$ cat config.mk
export PLATFORM = ihp-sg13g2
export DESIGN_NAME = uart_frame_ctrl
export DESIGN_NICKNAME = d
export VERILOG_FILES = /design/src/rtl/uart_frame_ctrl.sv
export SDC_FILE = /design/constraint.sdc
export NUM_CORES = 1
export LEC_CHECK = 0
export ABC_AREA = 1
export BUFFER_PORTS_ARGS = -buffer_cell sg13g2_buf_4
export CAP_MARGIN = 10
export CORE_ASPECT_RATIO = 1.25
export CORE_MARGIN = 24
export CORE_UTILIZATION = 40
export CTS_CLUSTER_SIZE = 7
export DETAILED_ROUTE_END_ITERATION = 8
export GPL_ROUTABILITY_DRIVEN = 0
export GPL_TIMING_DRIVEN = 1
export SKIP_CTS_REPAIR_TIMING = 1
export SLEW_MARGIN = 40
export SYNTH_ARGS = -nofsm -noshare
export SYNTH_HDL_FRONTEND = slang
export SYNTH_SLANG_ARGS = --single-unit
$ cat constraint.sdc
create_clock -name clk -period 3.06 [get_ports clk]
set_input_delay 0.459 -clock clk [delete_from_list [all_inputs] [get_ports clk]]
set_output_delay 0.459 -clock clk [all_outputs]
set_load 0.03 [all_outputs]
$ cat src/rtl/uart_frame_ctrl.sv
// Receive-side frame parser: SYNC, ADDR, LEN, payload, CHK, then a burst of register writes.
// All outputs are registered and land one cycle after the causing strobe; there is no backpressure, so bytes arriving during COMMIT are dropped and flagged.
module uart_frame_ctrl #(
  parameter logic [7:0] SYNC_BYTE = 8'hA5,
  parameter int         MAX_LEN   = 16,
  parameter int         TIMEOUT   = 64
) (
  input  logic       clk,
  input  logic       nrst,
  input  logic [7:0] rx_data,
  input  logic       rx_valid,
  output logic       wr_en,
  output logic [7:0] wr_addr,
  output logic [7:0] wr_data,
  output logic       frame_ok,
  output logic       frame_err,
  output logic [1:0] err_code,
  output logic       ovr,
  output logic       busy
);

  localparam int              AW        = (MAX_LEN > 1) ? $clog2(MAX_LEN) : 1;
  localparam int              TW        = $clog2(TIMEOUT + 1);
  localparam logic [7:0]      MAX_LEN_B = 8'(MAX_LEN);
  localparam logic [TW-1:0]   TO_LAST   = TW'(TIMEOUT - 1);

  typedef enum logic [2:0] {
    S_IDLE, S_ADDR, S_LEN, S_PAYLOAD, S_CHK, S_COMMIT
  } state_t;

  state_t        state, state_d;
  logic [TW-1:0] cnt, cnt_d;
  logic [7:0]    chk, chk_d, addr, addr_d, len, len_d, idx, idx_d;
  logic          wr_en_d, frame_ok_d, frame_err_d, ovr_d;
  logic [7:0]    wr_addr_d, wr_data_d;
  logic [1:0]    err_code_d;
  logic          buf_we;
  logic          timed;
  logic [7:0]    buf_mem [2**AW];

  always_comb begin
    state_d    = state;
    cnt_d      = cnt;
    chk_d      = chk;
    addr_d     = addr;
    len_d      = len;
    idx_d      = idx;
    wr_en_d    = 1'b0;
    wr_addr_d  = 8'h00;
    wr_data_d  = 8'h00;
    frame_ok_d = 1'b0;
    frame_err_d = 1'b0;
    err_code_d = 2'd0;
    ovr_d      = 1'b0;
    buf_we     = 1'b0;
    timed      = state inside {S_ADDR, S_LEN, S_PAYLOAD, S_CHK};

    // cnt already includes the strobe cycle, so the error lands exactly TIMEOUT clocks after it
    if (timed) begin
      if (rx_valid) begin
        cnt_d = TW'(1);
      end else if (cnt >= TO_LAST) begin
        state_d     = S_IDLE;
        frame_err_d = 1'b1;
        err_code_d  = 2'd3;
      end else begin
        cnt_d = cnt + 1'b1;
      end
    end

    case (state)
      S_IDLE: begin
        if (rx_valid && rx_data == SYNC_BYTE) begin
          state_d = S_ADDR;
          cnt_d   = TW'(1);
        end
      end
      S_ADDR: begin
        if (rx_valid) begin
          addr_d  = rx_data;
          chk_d   = rx_data;
          state_d = S_LEN;
        end
      end
      S_LEN: begin
        if (rx_valid) begin
          if (rx_data == 8'd0 || rx_data > MAX_LEN_B) begin
            state_d     = S_IDLE;
            frame_err_d = 1'b1;
            err_code_d  = 2'd1;
          end else begin
            len_d   = rx_data;
            chk_d   = chk ^ rx_data;
            idx_d   = 8'd0;
            state_d = S_PAYLOAD;
          end
        end
      end
      S_PAYLOAD: begin
        if (rx_valid) begin
          buf_we = 1'b1;
          chk_d  = chk ^ rx_data;
          idx_d  = idx + 8'd1;
          if (idx + 8'd1 == len) state_d = S_CHK;
        end
      end
      S_CHK: begin
        if (rx_valid) begin
          if (rx_data == chk) begin
            state_d   = S_COMMIT;
            wr_en_d   = 1'b1;
            wr_addr_d = addr;
            wr_data_d = buf_mem[0];
            idx_d     = 8'd1;
          end else begin
            state_d     = S_IDLE;
            frame_err_d = 1'b1;
            err_code_d  = 2'd2;
          end
        end
      end
      S_COMMIT: begin
        ovr_d = rx_valid;
        if (idx < len) begin
          wr_en_d   = 1'b1;
          wr_addr_d = addr + idx;
          wr_data_d = buf_mem[idx[AW-1:0]];
          idx_d     = idx + 8'd1;
        end else begin
          frame_ok_d = 1'b1;
          state_d    = S_IDLE;
        end
      end
      default: state_d = S_IDLE;
    endcase

    if (state_d == S_IDLE) cnt_d = '0;
  end

  always_ff @(posedge clk or negedge nrst) begin
    if (!nrst) begin
      state     <= S_IDLE;
      cnt       <= '0;
      chk       <= 8'h00;
      addr      <= 8'h00;
      len       <= 8'h00;
      idx       <= 8'h00;
      wr_en     <= 1'b0;
      wr_addr   <= 8'h00;
      wr_data   <= 8'h00;
      frame_ok  <= 1'b0;
      frame_err <= 1'b0;
      err_code  <= 2'd0;
      ovr       <= 1'b0;
      busy      <= 1'b0;
    end else begin
      state     <= state_d;
      cnt       <= cnt_d;
      chk       <= chk_d;
      addr      <= addr_d;
      len       <= len_d;
      idx       <= idx_d;
      wr_en     <= wr_en_d;
      wr_addr   <= wr_addr_d;
      wr_data   <= wr_data_d;
      frame_ok  <= frame_ok_d;
      frame_err <= frame_err_d;
      err_code  <= err_code_d;
      ovr       <= ovr_d;
      busy      <= (state_d != S_IDLE);
    end
  end

  // Payload staging needs no reset; entries are always written before they are read
  always_ff @(posedge clk) begin
    if (buf_we) buf_mem[idx[AW-1:0]] <= rx_data;
  end

endmodule

$ cat ihp-sg13g2_excerpts/config.mk
# Some lines of ihp-sg13g2/config.mk
# The design's config.mk overrides what is set with ?=.
export DONT_USE_CELLS += \
sg13g2_lgcp_1 \
sg13g2_sighold \
sg13g2_slgcp_1 \
sg13g2_dfrbp_2
export IO_PLACER_V ?= Metal2
export IO_PLACER_H ?= Metal3
export CORE_MARGIN ?= 17.5
export PLACE_DENSITY ?= 0.65
export MIN_ROUTING_LAYER    ?= Metal2
export MAX_ROUTING_LAYER    ?= Metal5
$ cat ihp-sg13g2_excerpts/tech.lef
# Some lines of ihp-sg13g2/lef/sg13g2_tech.lef
LAYER Metal2
  TYPE ROUTING ;
  DIRECTION VERTICAL ;
  PITCH 0.48 ;
  WIDTH 0.20 ;
END Metal2
LAYER Metal3
  TYPE ROUTING ;
  DIRECTION HORIZONTAL ;
  PITCH 0.42 ;
  WIDTH 0.20 ;
END Metal3
LAYER Metal4
  TYPE ROUTING ;
  DIRECTION VERTICAL ;
  PITCH 0.48 ;
  WIDTH 0.20 ;
END Metal4
LAYER Metal5
  TYPE ROUTING ;
  DIRECTION HORIZONTAL ;
  PITCH 0.42 ;
  WIDTH 0.20 ;
END Metal5
# Some lines of ihp-sg13g2/lef/sg13g2_stdcell.lef
SITE CoreSite
  CLASS CORE ;
  SIZE 0.48 BY 3.78 ;
END CoreSite
$ cat ihp-sg13g2_excerpts/setRC.tcl
# Some lines of ihp-sg13g2/setRC.tcl
# kohm/um and pF/um, for estimates until the routed wires are extracted.
set_layer_rc -layer Metal2 -resistance 2.53519E-03 -capacitance 1.69121E-04
set_layer_rc -layer Metal3 -resistance 1.54329E-03 -capacitance 1.82832E-04
set_layer_rc -layer Metal4 -resistance 6.31424E-04 -capacitance 1.66454E-04
set_layer_rc -layer Metal5 -resistance 6.84051E-04 -capacitance 8.57431E-05
set_wire_rc -signal -resistance 2.07259E-03 -capacitance 1.73072E-04
set_wire_rc -clock -resistance 2.48603E-03 -capacitance 1.44812E-04
$ cat ihp-sg13g2_excerpts/cells.lib
/* Excerpt of the cell library that the flow read, with its values unchanged. It holds, for a
   selection of cell families, the type with the most instances after synthesis of run 1. It also
   covers part of the worst setup path after layout of run 1. Delay tables are given for some arcs
   of that path, cut to the rows and columns near its slews and loads. The other tables are samples,
   cut to their first index points. Other cells, attributes and tables are omitted. */
/* ihp-sg13g2/lib/sg13g2_stdcell_typ_1p20V_25C.lib */
library (sg13g2_stdcell_typ_1p20V_25C) {
  delay_model : table_lookup;
  capacitive_load_unit (1,pf);
  leakage_power_unit : "1pW";
  time_unit : "1ns";
  voltage_unit : "1V";
  nom_temperature : 25;
  nom_voltage : 1.2;
  operating_conditions (sg13g2_stdcell_typ_1p20V_25C) {
    process : 1;
    temperature : 25;
    voltage : 1.2;
  }
  power_lut_template (POWER_7x7ds1) {
    variable_1 : input_transition_time;
    variable_2 : total_output_net_capacitance;
  }
  lu_table_template (TIMING_DELAY_7x7ds1) {
    variable_1 : input_net_transition;
    variable_2 : total_output_net_capacitance;
  }
  power_lut_template (passive_POWER_7x1ds1) {
    variable_1 : input_transition_time;
  }
  cell (sg13g2_dfrbpq_1) {
    area : 48.9888;
    cell_leakage_power : 510.516;
    pin (Q) {
      direction : "output";
      function : "IQ";
      timing () {
        related_pin : "CLK";
        timing_sense : non_unate;
        timing_type : rising_edge;
        cell_rise (TIMING_DELAY_7x7ds1) {
          index_1 ("0.0186, 0.0966, 0.174");
          index_2 ("0.039, 0.0648, 0.108");
          values ( \
            "0.264872, 0.336742, 0.456284", \
            "0.303134, 0.374646, 0.494267", \
            "0.328671, 0.400172, 0.519756" \
          );
        }
      }
    }
    pin (CLK) {
      direction : "input";
      capacitance : 0.00276968;
      internal_power () {
        rise_power (passive_POWER_7x1ds1) {
          index_1 ("0.0186, 0.0966");
          values ( \
            "0.0110468, 0.0106605" \
          );
        }
      }
    }
    pin (D) {
      direction : "input";
      capacitance : 0.00141962;
    }
    pin (RESET_B) {
      direction : "input";
      capacitance : 0.00508666;
    }
    ff (IQ,IQN) {
      clear : "RESET_B'";
      clocked_on : "CLK";
      next_state : "D";
    }
  }
  cell (sg13g2_inv_2) {
    area : 7.2576;
    pin (Y) {
      direction : "output";
      function : "!(A)";
      timing () {
        related_pin : "A";
        timing_sense : negative_unate;
        timing_type : combinational;
        cell_rise (TIMING_DELAY_7x7ds1) {
          index_1 ("0.0186, 0.0966, 0.174");
          index_2 ("0.001, 0.0468");
          values ( \
            "0.0178818, 0.0843021", \
            "0.0336635, 0.126716", \
            "0.0413265, 0.160105" \
          );
        }
      }
    }
    pin (A) {
      direction : "input";
      capacitance : 0.00567488;
    }
  }
  cell (sg13g2_nand2_1) {
    area : 7.2576;
    cell_leakage_power : 81.2456;
    pin (Y) {
      direction : "output";
      function : "!(A*B)";
      timing () {
        related_pin : "A";
        timing_sense : negative_unate;
        timing_type : combinational;
        cell_rise (TIMING_DELAY_7x7ds1) {
          index_1 ("0.0186, 0.0966, 0.174");
          index_2 ("0.001, 0.0234");
          values ( \
            "0.022718, 0.0868603", \
            "0.0437056, 0.129513", \
            "0.0541793, 0.163308" \
          );
        }
      }
      internal_power () {
        related_pin : "B";
        rise_power (POWER_7x7ds1) {
          index_1 ("0.0186, 0.0966, 0.174");
          index_2 ("0.001, 0.0234");
          values ( \
            "0.00191815, 0.00206323", \
            "0.00176814, 0.00192937", \
            "0.00188254, 0.00186873" \
          );
        }
      }
    }
    pin (A) {
      direction : "input";
      capacitance : 0.00288593;
    }
    pin (B) {
      direction : "input";
      capacitance : 0.00297812;
    }
  }
  cell (sg13g2_nor3_1) {
    area : 9.072;
    pin (Y) {
      direction : "output";
      function : "!(A+B+C)";
      timing () {
        related_pin : "C";
        timing_sense : negative_unate;
        timing_type : combinational;
        cell_fall (TIMING_DELAY_7x7ds1) {
          index_1 ("0.174, 0.3294, 0.6408");
          index_2 ("0.001, 0.0234, 0.039");
          values ( \
            "0.0598103, 0.153787, 0.196343", \
            "0.0751983, 0.2049, 0.259877", \
            "0.0941247, 0.279164, 0.354322" \
          );
        }
      }
    }
    pin (A) {
      direction : "input";
      capacitance : 0.00301098;
    }
    pin (B) {
      direction : "input";
      capacitance : 0.00302226;
    }
    pin (C) {
      direction : "input";
      capacitance : 0.00289876;
    }
  }
  cell (sg13g2_o21ai_1) {
    area : 9.072;
    cell_leakage_power : 126.64;
    pin (Y) {
      direction : "output";
      function : "!((A1+A2)*B1)";
    }
    pin (A1) {
      direction : "input";
      capacitance : 0.00337155;
    }
    pin (A2) {
      direction : "input";
      capacitance : 0.0033406;
    }
    pin (B1) {
      direction : "input";
      capacitance : 0.00320963;
    }
  }
  cell (sg13g2_xnor2_1) {
    area : 14.5152;
    pin (Y) {
      direction : "output";
      function : "!(A^B)";
      timing () {
        related_pin : "B";
        timing_sense : non_unate;
        timing_type : combinational;
        cell_rise (TIMING_DELAY_7x7ds1) {
          index_1 ("0.0966, 0.174");
          index_2 ("0.001, 0.0234");
          values ( \
            "0.0754391, 0.216223", \
            "0.0931871, 0.250497" \
          );
        }
      }
    }
    pin (A) {
      direction : "input";
      capacitance : 0.00562179;
    }
    pin (B) {
      direction : "input";
      capacitance : 0.00508831;
    }
  }
}
## Word level (Yosys, flattened, before mapping)

Memories as Yosys holds them, arrays and structs flattened.
Cells that the tools add are included.

- $add $sub $neg: 3
- $lt $le $gt $ge: 3
- Mux-type cells: 66
- Equal/unequal tests: 15
- Bitwise logic cells: 2
- Reductions and logical operators: 13

Operators by type and width:

| kind | count |
|---|---|
| $mux 8 | 16 |
| $mux 7 | 6 |
| $mux 3 | 11 |
| $pmux 8 s2 | 2 |
| $pmux 8 s4 | 1 |
| $pmux 8 s3 | 1 |
| $pmux 3 s6 | 1 |
| $mux 1 | 17 |
| $eq 8x8->1 | 2 |
| $mux 2 | 8 |
| $ne 2x2->1 const B | 6 |
| $add 8x1->8 const B | 1 |
| $add 8x8->8 | 1 |
| $eq 8x8->1 const B | 1 |
| $gt 8x5->1 const B | 1 |
| $logic_not 8->1 | 1 |
| $lt 8x8->1 | 1 |
| $reduce_bool 4->1 | 2 |
| $xor 8x8->8 | 1 |
| $add 7x1->7 const B | 1 |
| $ge 7x6->1 const B | 1 |
| $reduce_and 7->1 | 1 |
| $eq 3x2->1 const B | 2 |
| $eq 3x3->1 const B | 2 |
| 12 further kinds | 15 |

- Bits in registers: 65
- RAM bits: 128
- Word-level logic and storage cells: 117
- Memories kept: 1

Memories:

| memory | depth | width | rd ports | clocked after Yosys merged registers in | wr ports | line | source |
|---|---|---|---|---|---|---|---|
| buf_mem | 16 | 8 | 2 | 0 | 1 | 39 | `logic [7:0] buf_mem [2**AW];` |

## Depth between registers and ports, before layout

Gate-level depths: netlist of run 1.

- Depth after elaboration: 9
- Depth in mapped cells: 18
- Gate-level depth less buffers: 16

## Least setup slack after synthesis of run 1

No wires, ideal clock.

- Path kind: input -> register
- Start point: input rx_data[2]
- End point: register idx[4]
- Data required time: 2.933 ns
- Slack: 1.380 ns
- Cell stages on the path: 13
- Library setup time: 0.127 ns
- Arrival time: 1.553 ns
- Buffers on the path: 4
- Cell sequence: buf_2 -> xor2_1 -> nor4_1 -> nand2_1 -> nor2b_1 -> buf_4 -> inv_1 -> a21oi_1 -> nor2b_1 -> buf_4 -> buf_8 -> nand3_1 -> o21ai_1

- Cells in the longest elaborated chain, start to end: 4
- Elaborated cells between the ends (all ways): 7
- Classes of those cells: order compare (1); eq/ne (3); reduce/logical (3)

RTL lines:

| item | line | source |
|---|---|---|
| start, declared | 10 | `input logic [7:0] rx_data,` |
| $gt 8x5->1 or $logic_not 8->1 (tied branches) | 87 | `if (rx_data == 8'd0 \|\| rx_data > MAX_LEN_B) begin` |
| $logic_or 1x1->1 | 87 |  |
| $ne 2x2->1 (no line) | -- |  |
| $reduce_and 7->1 (no line) * | -- |  |
| end signal, assigned | 162 | `idx <= idx_d;` |
| end, declared | 33 | `logic [7:0] chk, chk_d, addr, addr_d, len, len_d, idx, idx_d;` |

Every way passes the cells marked *; elsewhere a longest branch is shown, timed or not.
A chain may end at the register's enable or synchronous reset.

## Final worst setup path of run 1

- Start point: register idx[1]
- End point: register cnt[1]

- Cells in the longest elaborated chain, start to end: 7
- Elaborated cells between the ends (all ways): 9
- Classes of those cells: add/sub (1); order compare (1); eq/ne (1); mux (5); reduce/logical (1)

RTL lines:

| item | line | source |
|---|---|---|
| $add 8x1->8 | 104 | `if (idx + 8'd1 == len) state_d = S_CHK;` |
| $eq 8x8->1 | 104 |  |
| $mux 3 | 104 |  |
| $mux 3 | 100 | `if (rx_valid) begin` |
| $pmux 3 s6 * | 71 | `case (state)` |
| $logic_not 3->1 * | 137 | `if (state_d == S_IDLE) cnt_d = '0;` |
| $mux 7 * | 137 |  |
| named net cnt_d[1] | 32 | `logic [TW-1:0] cnt, cnt_d;` |
| end signal, assigned | 158 | `cnt <= cnt_d;` |
| end, declared | 32 |  |

The timed path passes the listed nets; every way through them passes the cells marked *.

## The excerpt's cells in the synthesized netlist of run 1

Instances and area:

| cell type | count | area (sq um) |
|---|---|---|
| nand2_1 | 247 | 1792.6 |
| dfrbpq_1 | 193 | 9454.8 |
| o21ai_1 | 160 | 1451.5 |
| xnor2_1 | 17 | 246.8 |
| nor3_1 | 14 | 127.0 |
| inv_2 | 2 | 14.5 |
| other types (21) | 377 | 3607.5 |
| total | 1010 | 16694.8 |

## Worst setup path after layout of run 1, arc by arc

With extracted wires. A load is pins plus wire; the timer also models wire resistance, so a delay can differ from the table's value at that load.

- Path kind: register -> register
- Clock arrival at the launching flip-flop: 0.3785 ns

Arc by arc:

| cell type | timing arc | transitions | input wire delay (ns) | input slew (ns) | load capacitance (pF) | cell delay (ns) | output arrival (ns) |
|---|---|---|---|---|---|---|---|
| dfrbpq_1 | CLK -> Q | rise -> rise | 0.0000 | 0.0273 | 0.0404 | 0.2728 | 0.6513 |
| nand2_2 | A -> Y | rise -> fall | 0.0005 | 0.1688 | 0.0257 | 0.1371 | 0.7889 |
| inv_2 | A -> Y | fall -> rise | 0.0002 | 0.1106 | 0.0121 | 0.0587 | 0.8478 |
| buf_1 | A -> X | rise -> rise | 0.0001 | 0.0462 | 0.0522 | 0.2068 | 1.0548 |
| nand2_1 | A -> Y | rise -> fall | 0.0007 | 0.2172 | 0.0170 | 0.1752 | 1.2306 |
| xnor2_1 | B -> Y | fall -> rise | 0.0002 | 0.1437 | 0.0088 | 0.1385 | 1.3692 |
| nand2_1 | A -> Y | rise -> fall | 0.0001 | 0.1212 | 0.0037 | 0.0716 | 1.4409 |
| nand2_1 | A -> Y | fall -> rise | 0.0000 | 0.0508 | 0.0036 | 0.0398 | 1.4807 |
| nand2_1 | B -> Y | rise -> fall | 0.0000 | 0.0330 | 0.0063 | 0.0624 | 1.5431 |
| nor2_2 | A -> Y | fall -> rise | 0.0000 | 0.0568 | 0.0093 | 0.0769 | 1.6200 |
| nand3_1 | A -> Y | rise -> fall | 0.0001 | 0.0593 | 0.0078 | 0.1004 | 1.7205 |
| nand2_2 | A -> Y | fall -> rise | 0.0001 | 0.0901 | 0.0175 | 0.0692 | 1.7898 |
| nand3_1 | A -> Y | rise -> fall | 0.0003 | 0.0586 | 0.0074 | 0.0973 | 1.8873 |
| nor2_2 | A -> Y | fall -> rise | 0.0001 | 0.0884 | 0.0405 | 0.1836 | 2.0710 |
| nor3_1 | C -> Y | rise -> fall | 0.0008 | 0.1803 | 0.0033 | 0.0702 | 2.1419 |

- Arrival time: 2.1420 ns
- Data required time: 3.3049 ns
- Slack: 1.1630 ns

==> results of run 1 <==
sequential cells by signal, indices dropped and copies added (netlist names), 2 cells and up:
register,cells
buf_mem,128
state,3
len,8
wr_data,8
chk,8
wr_addr,8
cnt,7
err_code,2
idx,8
addr,8
logic make-up (layout without fill, tap and decap cells):
family                    Yosys count  in the layout  share of synthesized area
AOI/OAI and AO/OA                 285            285                      0.165
DFF                               193            193                      0.566
buffers and inverters             119            231                     0.0604
other                               1            128                   0.000435
and+or+nand+nor                   382            382                      0.181
xor gates and xnor gates           30             30                     0.0261
synth_stat cells, drive strengths merged:
cell type	number	area, sq um
nand3b	3	38.1
inv	52	287
tiehi	1	7.26
a21oi	34	308
nand4	6	65.3
nand2	271	2050
dfrbpq	193	9450
nor2b	13	132
nand3	16	145
buf	67	722
a21o	8	102
o21ai	160	1450
nor2	55	417
xor2	13	189
nor4	2	21.8
nor3	15	143
or2	1	9.07
xnor2	17	247
a22oi	83	900
worst reg2reg max path: stages (launching register included):
cell and delay, ns:
dfrbpq_1 0.27, nand2_2 0.14, inv_2 0.06, buf_1 0.21
nand2_1 0.18, xnor2_1 0.14, nand2_1 0.07, nand2_1 0.04
nand2_1 0.06, nor2_2 0.08, nand3_1 0.10, nand2_2 0.07
nand3_1 0.10, nor2_2 0.18, nor3_1 0.07
power by group through the flow:
stage,Combinational [mW],Sequential [mW],Clock (mW)
final,0.410,3.62,2.32
after global routing,0.459,3.63,2.44
after CTS,0.406,3.62,2.34
after detailed placement,0.404,3.65,0
after global placement,0.397,3.65,0
after floorplan,0.320,3.61,0
layout make-up:
class	count	area, sq um	area share
Sequential cell	193	9450	0.483
Timing Repair Buffer	129	1180	0.0600
Inverter	52	287	0.0146
Multi-Input combinational cell	697	6230	0.318
Clock buffer	49	1500	0.0768
Tie cell	128	929	0.0474
Clock inverter	1	5.44	0.000278
how the worst max path moves through the flow:
stage | end | cells past startpoint
finish | cnt[1] | 14
floorplan | idx[4] | 13
global route | cnt[0] | 14
global placement | idx[1] | 13
detailed placement | idx[1] | 13
CTS | cnt[0] | 14
through the flow:
step / instances / hold WS (ns)
floorplan: 1137 / 0.260
global placement: 1199 / 0.272
detailed placement: 1199 / 0.276
CTS: 1249 / 0.285
global route: 1249 / 0.301
finish: 1249 / 0.283
metal layers:
| metal | vias up | track usage |
|---|---|---|
| Metal5 | - | 0 |
| Metal4 | 0 | 0.00597 |
| Metal3 | 258 | 0.0936 |
| Metal2 | 3429 | 0.177 |
| Metal1 | 3904 | - |
==> summary.txt, run 1 <==
Clock network
  • CTS max path bufs: 3
  • Total CTS buffers: 49
  • Worst skew pair latency: approximately 0.38 ns
  • H-tree depth: 5
  • CTS tree: done
  • Clk Tree Root Cell: buf_8
  • Clock sinks: 193
  • Clock transition at path regs: roughly 0.03 ns

Timing
  • Final Hold Viols: 0
  • Slew headroom: 0.872
  • RSZ-0062 raised after global routing: false
  • Fin Setup TNS: 0 ns
  • Crit path time final: 1.90 ns
  • Crit share post-route: 0.620
  • Clock Skew: ~0.014 ns
  • Achievable clock frequency: 0.527 GHz
  • Worst setup margin: 1.16 ns
  • Max Slew Vio Count: 0
  • Max-fanout violation count: 1
  • Slew @ Worst Pin: 0.322 ns
  • Number of setup violations in the final report: 0

Final layout
  • Fillcell total: approximately 2400
  • Commonest non-fill, non-tap cells in the layout: nand2_1, dfrbpq_1, o21ai_1
  • # nets final: 1261
  • Ant diodes: 0
  • Fin util: 0.481
  • Commonest non-fill, non-tap cell in the layout: nand2_1
  • Share of post-route cells with drive strength above 1: 0.0945
  • Synth-to-layout area growth: 17.3%
  • Post-Layout Inst Area: between 15000 and 20000 sq um

Synthesis
  • Post-synthesis sequential area ratio: 0.566
  • Ys Warns: 1
  • Synth cell types: 27
  • Cell Area, Synth: about 17000 sq um
  • Register bit count reported by yosys: 193
  • Post-Syn Instances: 1010
  • Synthesized area per cell: roughly 17 sq um

Placed design
  • Pre-CTS setup slack: 1.01 ns
  • Buffers on Ports: 33
  • Placed cell area: 18100 sq um
  • HPWL Detailed: 24.9 mm

Detailed routing
  • Via count: 7591
  • Top layer reached by signal wires: Metal4
  • Metal2 WL: about 17 mm
  • DR WL Metal3: 12.6 mm
  • Wire per inst: about 26 microns
  • Vias per cell: 6.08
  • Routed WL: 32.0 mm
  • Metal4 wire length: 2.30 mm
  • Detailed Routing Iterations Pass 1: 5
  • Initial drt markers: 466
  • DRC viols: 0
  • Final ANT Viol Nets: 0

Critical path
  • Critical path required time: 3.30 ns
  • Crit Path Max Fanout: 8
  • Crit path buf inv count: 2
  • Reg2Reg Depth: 14
  • Critical Path Source Type: register
  • Cell chain of the critical path: nand2_2 -> inv_2 -> buf_1 -> nand2_1 -> xnor2_1 -> nand2_1 -> nand2_1 -> nand2_1 -> nor2_2 -> nand3_1 -> nand2_2 -> nand3_1 -> nor2_2 -> nor3_1
  • R2r startpoint: idx[1]
  • Critical path's top delay family: simple AND/OR/NAND/NOR gates
  • Crit path launch: idx[1]
  • Crit-path most repeated cell: nand2_1
  • Critical path arrival: 2.14 ns
  • Crit-path slowest cell: dfrbpq_1
  • Worst r2r dst: cnt[1]
  • CP peak stage delay: 0.27 ns
  • Crit. End Element: register
  • Reg2Reg Setup Slack: 1.16 ns
  • CP Class: register to register

GRT
  • Number of global-route vias before repair: around 7400
  • Total gr overflow: 0
  • GRT Total Usage: 0.0666
  • Global-route wire length before repair: between 40 and 50 mm
  • Antenna violations before repair: 0
  • Largest net degree at the start of global routing: 17

Floorplanning
  • Tapcell Cnt: 0
  • IO Pins: 34
  • Row count: slightly below 60
  • Die area: 63800 sq um
  • Core box area: 40700 sq um
  • Die Y: 276 microns
  • Starting density of the core: 0.410
  • Die width: 231 microns

Pwr
  • Final Power: 6.35 mW
  • Max VDD drop: 7.39 mV
  • Switching Fraction: 0.176
  • Power Dens Cells: 325 nW/um^2
  • Clock group share of total power: 0.365
  • Seq pwr share: 0.570
  • Leakage Power: 1420 nW
  • Combinational group share of total power: 0.065
  • Psw: 1.12 mW
  • Internal power: 5.23 mW

Hold path
  • Hold Path Origin: cnt[6]
  • Tightest Hold Check Type: register to register
  • Worst hold path depth: 2
  • Hold EP: cnt[6]

Flow run
  • Max-cap viol count: 0

Status
  • Violated checks: max-fanout violations
  • Status: finished with violations
Note: power is estimated with default switching activity, not from simulation.
==> inputs of run 2 (changes only) <==
==> constraint.sdc (replaced) <==
create_clock -name clk -period 1.9 [get_ports clk]
set_input_delay 0.285 -clock clk [delete_from_list [all_inputs] [get_ports clk]]
set_output_delay 0.285 -clock clk [all_outputs]
set_load 0.03 [all_outputs]
==> run 2 against run 1 <==
  * The flow still finishes with violations (max-fanout violations)
  * Maximum frequency grew 9.2%
  * Sequential share of layout area is 0.20 points lower
  * Die area unchanged
  * Non-clock buffer count grew 11
  * Critical endpoint is now wr_data[1]
  * Largest power group unchanged
==> summary.txt, run 2 (synthesis results as in run 1) <==
Status
  • Status: finished with violations
  • Violated checks: max-fanout violations

GRT
  • GR Layer Usage Metal2: 0.171
  • Global-route wire length before repair: approximately 50 mm
  • Number of global-route vias before repair: 7569
  • Global Route Metal3 Usage: 0.0954
  • Busiest grt layer: Metal2
  • Largest net degree at the start of global routing: 17
  • GRT Total Usage: 0.0660
  • Total gr overflow: 0
  • Grt Metal4 use: 0.00651
  • Antenna violations before repair: 0

Final layout
  • Commonest non-fill, non-tap cells in the layout: nand2_1, dfrbpq_1, o21ai_1
  • Fin util: 0.483
  • Max reg flops: 128
  • Synth-to-layout area growth: 17.8%
  • Commonest non-fill, non-tap cell in the layout: nand2_1
  • Ant diodes: 0
  • Post-Layout Inst Area: 19700 sq um
  • Share of post-route cells with drive strength above 1: 0.0944
  • # nets final: 1272

Detailed routing
  • Initial drt markers: 462
  • Via count: roughly 7600
  • Final ANT Viol Nets: 0
  • Detailed Routing Iterations Pass 1: 5
  • Wire per inst: 25.2 microns
  • DRC viols: 0
  • Vias per cell: between 6 and 7
  • Routed WL: about 32 mm

Critical path
  • Critical path arrival: 1.98 ns
  • Crit path launch: idx[2]
  • Critical Path Source Type: register
  • Crit. End Element: register
  • Reg2Reg Setup Slack: approximately 0.16 ns
  • Crit-path most repeated cell: nand2_1
  • R2r startpoint: idx[2]
  • CP Class: register to register
  • Crit-path slowest cell: dfrbpq_1
  • CP peak stage delay: 0.27 ns
  • Cell chain of the critical path: inv_1 -> nor2_1 -> a21oi_1 -> nand2_1 -> nand2_1 -> nand2_1 -> nand2_1 -> nand2_1 -> nand2_1 -> nand2_1 -> nor2_2 -> inv_1 -> buf_1 -> a21oi_1 -> a21o_1
  • Critical path required time: 2.14 ns
  • Crit Path Max Fanout: 8

Floorplanning
  • Core box area: 40700 sq um
  • Die area: 63800 sq um
  • Tapcell Cnt: 0
  • Die Y: between 200 and 300 microns
  • Die width: 231 microns
  • Starting density of the core: 0.410
  • IO Pins: 34
  • Row count: 59

Clock network
  • Clk Tree Root Cell: buf_8
  • Worst skew pair latency: 0.38 ns
  • Clock transition at path regs: 0.03 ns
  • H-tree depth: 5
  • CTS tree: done
  • Total CTS buffers: 49
  • Clock sinks: 193
  • CTS max path bufs: 3

Timing
  • Slew @ Worst Pin: between 0.3 and 0.4 ns
  • RSZ-0062 raised after global routing: false
  • Max Slew Vio Count: 0
  • Worst hold slack: 0.118 ns
  • Max-fanout violation count: 1
  • Crit path time final: 1.74 ns
  • Clock Skew: 0.0165 ns
  • Worst setup margin: 0.163 ns
  • Crit share post-route: 0.914
  • Achievable clock frequency: 0.576 GHz
  • Number of setup violations in the final report: 0
  • Final Hold Viols: 0
  • Slew headroom: 0.845
  • Fin Setup TNS: 0 ns

Pwr
  • Max VDD drop: 16.5 mV
  • Leakage Power: about 1400 nW
  • Power Dens Cells: 520 nW/um^2

Flow run
  • Max-cap viol count: 0

Hold path
  • Tightest Hold Check Type: input pin to register
  • Hold Path Origin: rx_data[4]

Placed design
  • Placed cell area: 18100 sq um
  • Buffers on Ports: 33
  • Pre-CTS setup slack: 0.161 ns
  • HPWL Detailed: 24.5 mm
## run 2: area by class of cell
type / instances / area [sq um]
Inverter: 52 / 287
Timing Repair Buffer: 140 / 1260
Clock buffer: 49 / 1500
Multi-Input combinational cell: 697 / 6230
Sequential cell: 193 / 9450
Fill cell: 2392 / 21000
Clock inverter: 1 / 5.44
Tie cell: 128 / 929
## run 2: per-layer routing
| metal | wire length (microns) | up-vias | part of all wire |
|---|---|---|---|
| Metal1 | - | 3934 | - |
| Metal2 | 17300 | 3495 | 0.54 |
| Metal3 | 12700 | 179 | 0.40 |
| Metal4 | 1790 | 0 | 0.056 |
| Metal5 | 0 | - | 0 |
## run 2: through the flow
stage	power, mW	std cells
CTS	10.3	1258
detailed placement	6.53	1208
global placement	6.52	1208
global route	10.5	1260
floorplan	6.33	1137
finish	10.2	1260
## run 2: report_power, final
group | internal [mW] | switching, mW
clock | 2.50 | 1.23
sequential | 5.71 | 0.108
combinational | 0.220 | 0.446
total | 8.43 | 1.79
## run 2: final timing paths
path | end | cells after the start
setup reg to reg | wr_data[1] | 15
hold reg to reg | cnt[6] | 2
max in group asynchronous | addr[7] | 3
hold / removal | len[4] | 3
setup / recovery | wr_data[1] | 15
min in group asynchronous | chk[5] | 1
## run 2: worst max-delay path, delay by kind of cell, from the launching register on
kind	cells	cell delay (ns)
AOI/OAI and AO/OA	3	0.30
buffers and inverters	3	0.46
DFF	1	0.27
and+or+nand+nor	9	0.59
==> inputs of run 3 (changes only) <==
==> constraint.sdc (replaced) <==
create_clock -name clk -period 1.9 [get_ports clk]
set_input_delay 0.38 -clock clk [delete_from_list [all_inputs] [get_ports clk]]
set_output_delay 0.38 -clock clk [all_outputs]
set_load 0.03 [all_outputs]
==> run 3 against run 2 <==
  * The flow still finishes with violations (max-fanout violations)
  * Maximum frequency grew 2.2%
  * Clock power is essentially flat
  * Sequential share of layout area shrank 0.062 points
  * Sequential cell count is the same
  * Combinational power grew 0.7%
  * Cell area grew 0.13%
  * Non-clock buffer count grew 3
  * Largest cell class unchanged
==> summary.txt, run 3 (synthesis results as in run 1) <==
Critical path
  • Critical Path Source Type: register
  • Reg2Reg Setup Slack: 0.20 ns
  • Critical path arrival: 1.96 ns
  • Critical path required time: about 2.2 ns
  • CP Class: register to register
  • Crit Path Max Fanout: 8
  • Crit. End Element: register
  • Worst r2r dst: wr_data[1]
  • Reg2Reg Depth: 15
  • R2r startpoint: idx[2]

Floorplanning
  • Die area: 63800 sq um
  • Tapcell Cnt: 0
  • IO Pins: 34
  • Die width: 231 microns
  • Die Y: 276 microns
  • Row count: 59
  • Starting density of the core: 0.410
  • Core box area: 40700 sq um

Final layout
  • Max reg flops: 128
  • Post-Layout Inst Area: 19700 sq um
  • Share of post-route cells with drive strength above 1: 0.0958
  • Synth-to-layout area growth: 17.9%
  • Commonest non-fill, non-tap cell in the layout: nand2_1
  • # nets final: 1275
  • Ant diodes: 0
  • Commonest non-fill, non-tap cells in the layout: nand2_1, dfrbpq_1, o21ai_1

Timing
  • Achievable clock frequency: approximately 0.59 GHz
  • Fin Setup TNS: 0 ns
  • Clock Skew: 0.0102 ns
  • Max-fanout violation count: 1
  • Worst hold slack: 0.209 ns
  • Slew @ Worst Pin: 0.429 ns
  • Crit share post-route: 0.895
  • Crit path time final: 1.70 ns
  • Final Hold Viols: 0
  • Number of setup violations in the final report: 0
  • Max Slew Vio Count: 0
  • Slew headroom: 0.829
  • RSZ-0062 raised after global routing: false

Pwr
  • Clock group share of total power: 0.364
  • Power Dens Cells: 519 nW/um^2
  • Leakage Power: 1410 nW
  • Switching Fraction: 0.175
  • Seq pwr share: 0.570
  • Combinational group share of total power: 0.066
  • Psw: 1.79 mW
  • Final Power: 10.2 mW
  • Max VDD drop: 15.5 mV
  • Internal power: 8.44 mW

Detailed routing
  • Detailed Routing Iterations Pass 1: 5
  • Via count: 7636
  • DR WL Metal3: 12.7 mm
  • Metal4 wire length: roughly 1.8 mm
  • Metal2 WL: 17.3 mm
  • Top layer reached by signal wires: Metal5
  • Wire per inst: 25.2 microns
  • Initial drt markers: 390
  • DRC viols: 0
  • Vias per cell: 6.05
  • Final ANT Viol Nets: 0
  • Routed WL: 31.8 mm

Placed design
  • HPWL Detailed: roughly 25 mm
  • Placed cell area: ~18000 sq um
  • Buffers on Ports: 33

Hold path
  • Hold Path Origin: rx_data[3]
  • Worst hold path depth: 3
  • Hold EP: len[3]
  • Tightest Hold Check Type: input pin to register

Status
  • Status: finished with violations
  • Violated checks: max-fanout violations

Clock network
  • Clock sinks: 193
  • CTS tree: done
  • Clk Tree Root Cell: buf_8
  • Worst skew pair latency: 0.38 ns
  • CTS max path bufs: 3
  • H-tree depth: 5
  • Clock transition at path regs: roughly 0.030 ns
  • Total CTS buffers: 49

GRT
  • Total gr overflow: 0
  • Global-route wire length before repair: 49.7 mm
  • Antenna violations before repair: 0
  • Number of global-route vias before repair: 7542
  • Largest net degree at the start of global routing: 17
  • GRT Total Usage: 0.0662

Flow run
  • Max-cap viol count: 0
[run 3: cell types whose count changed in the layout (fill, tap and decap cells not counted), sizes merged]
| cell | before | now |
|---|---|---|
| buf | 189 | 192 |
[run 3: critical path: stages (launching register included)]
cell,delay (ns)
dfrbpq_1,0.27
inv_1,0.12
nor2_1,0.07
a21oi_1,0.07
nand2_1,0.07
nand2_1,0.04
nand2_1,0.05
nand2_1,0.04
nand2_1,0.05
nand2_1,0.04
nand2_1,0.09
nor2_2,0.17
inv_1,0.15
buf_2,0.16
a21oi_1,0.11
a21o_1,0.09
[run 3: stage by stage]
step	worst slack, ns	instances	utilization
floorplan	0.299	1137	-
global placement	0.174	1213	0.447
global route	0.0194	1263	0.484
detailed placement	0.131	1213	0.447
CTS	0.206	1263	0.484
finish	0.200	1263	0.484
[run 3: power groups by stage]
stage	Clock [mW]	Sequential [mW]	Combinational [mW]
after floorplan	0	5.82	0.515
after detailed placement	0	5.88	0.664
after global routing	3.93	5.84	0.759
final	3.73	5.83	0.672
after global placement	0	5.87	0.647
after CTS	3.77	5.83	0.668
[run 3: worst max path at each step]
stage | from | to | slack [ns] | cells after the start
after floorplan | rx_data[2] | idx[4] | 0.30 | 13
after CTS | idx[0] | wr_data[0] | 0.21 | 10
final | idx[2] | wr_data[1] | 0.20 | 15
after global routing | idx[2] | wr_data[1] | 0.02 | 15
after global placement | rx_data[0] | idx[5] | 0.17 | 11
after detailed placement | rx_data[0] | idx[6] | 0.13 | 11
[run 3: area by class of cell]
cell class,count,area (sq um)
clock buffer,49,1500
clock inverter,1,5.44
fill,2393,21000
inverter,52,287
multi-input combinational,697,6230
sequential,193,9450
tie,128,929
timing repair buffer,143,1280
[run 3: layer usage]
metal / global-route usage / up-vias
Metal2: 0.174 / 3500
Metal1: - / 3939
Metal4: 0.00414 / 2
Metal5: 0 / -
Metal3: 0.0955 / 195
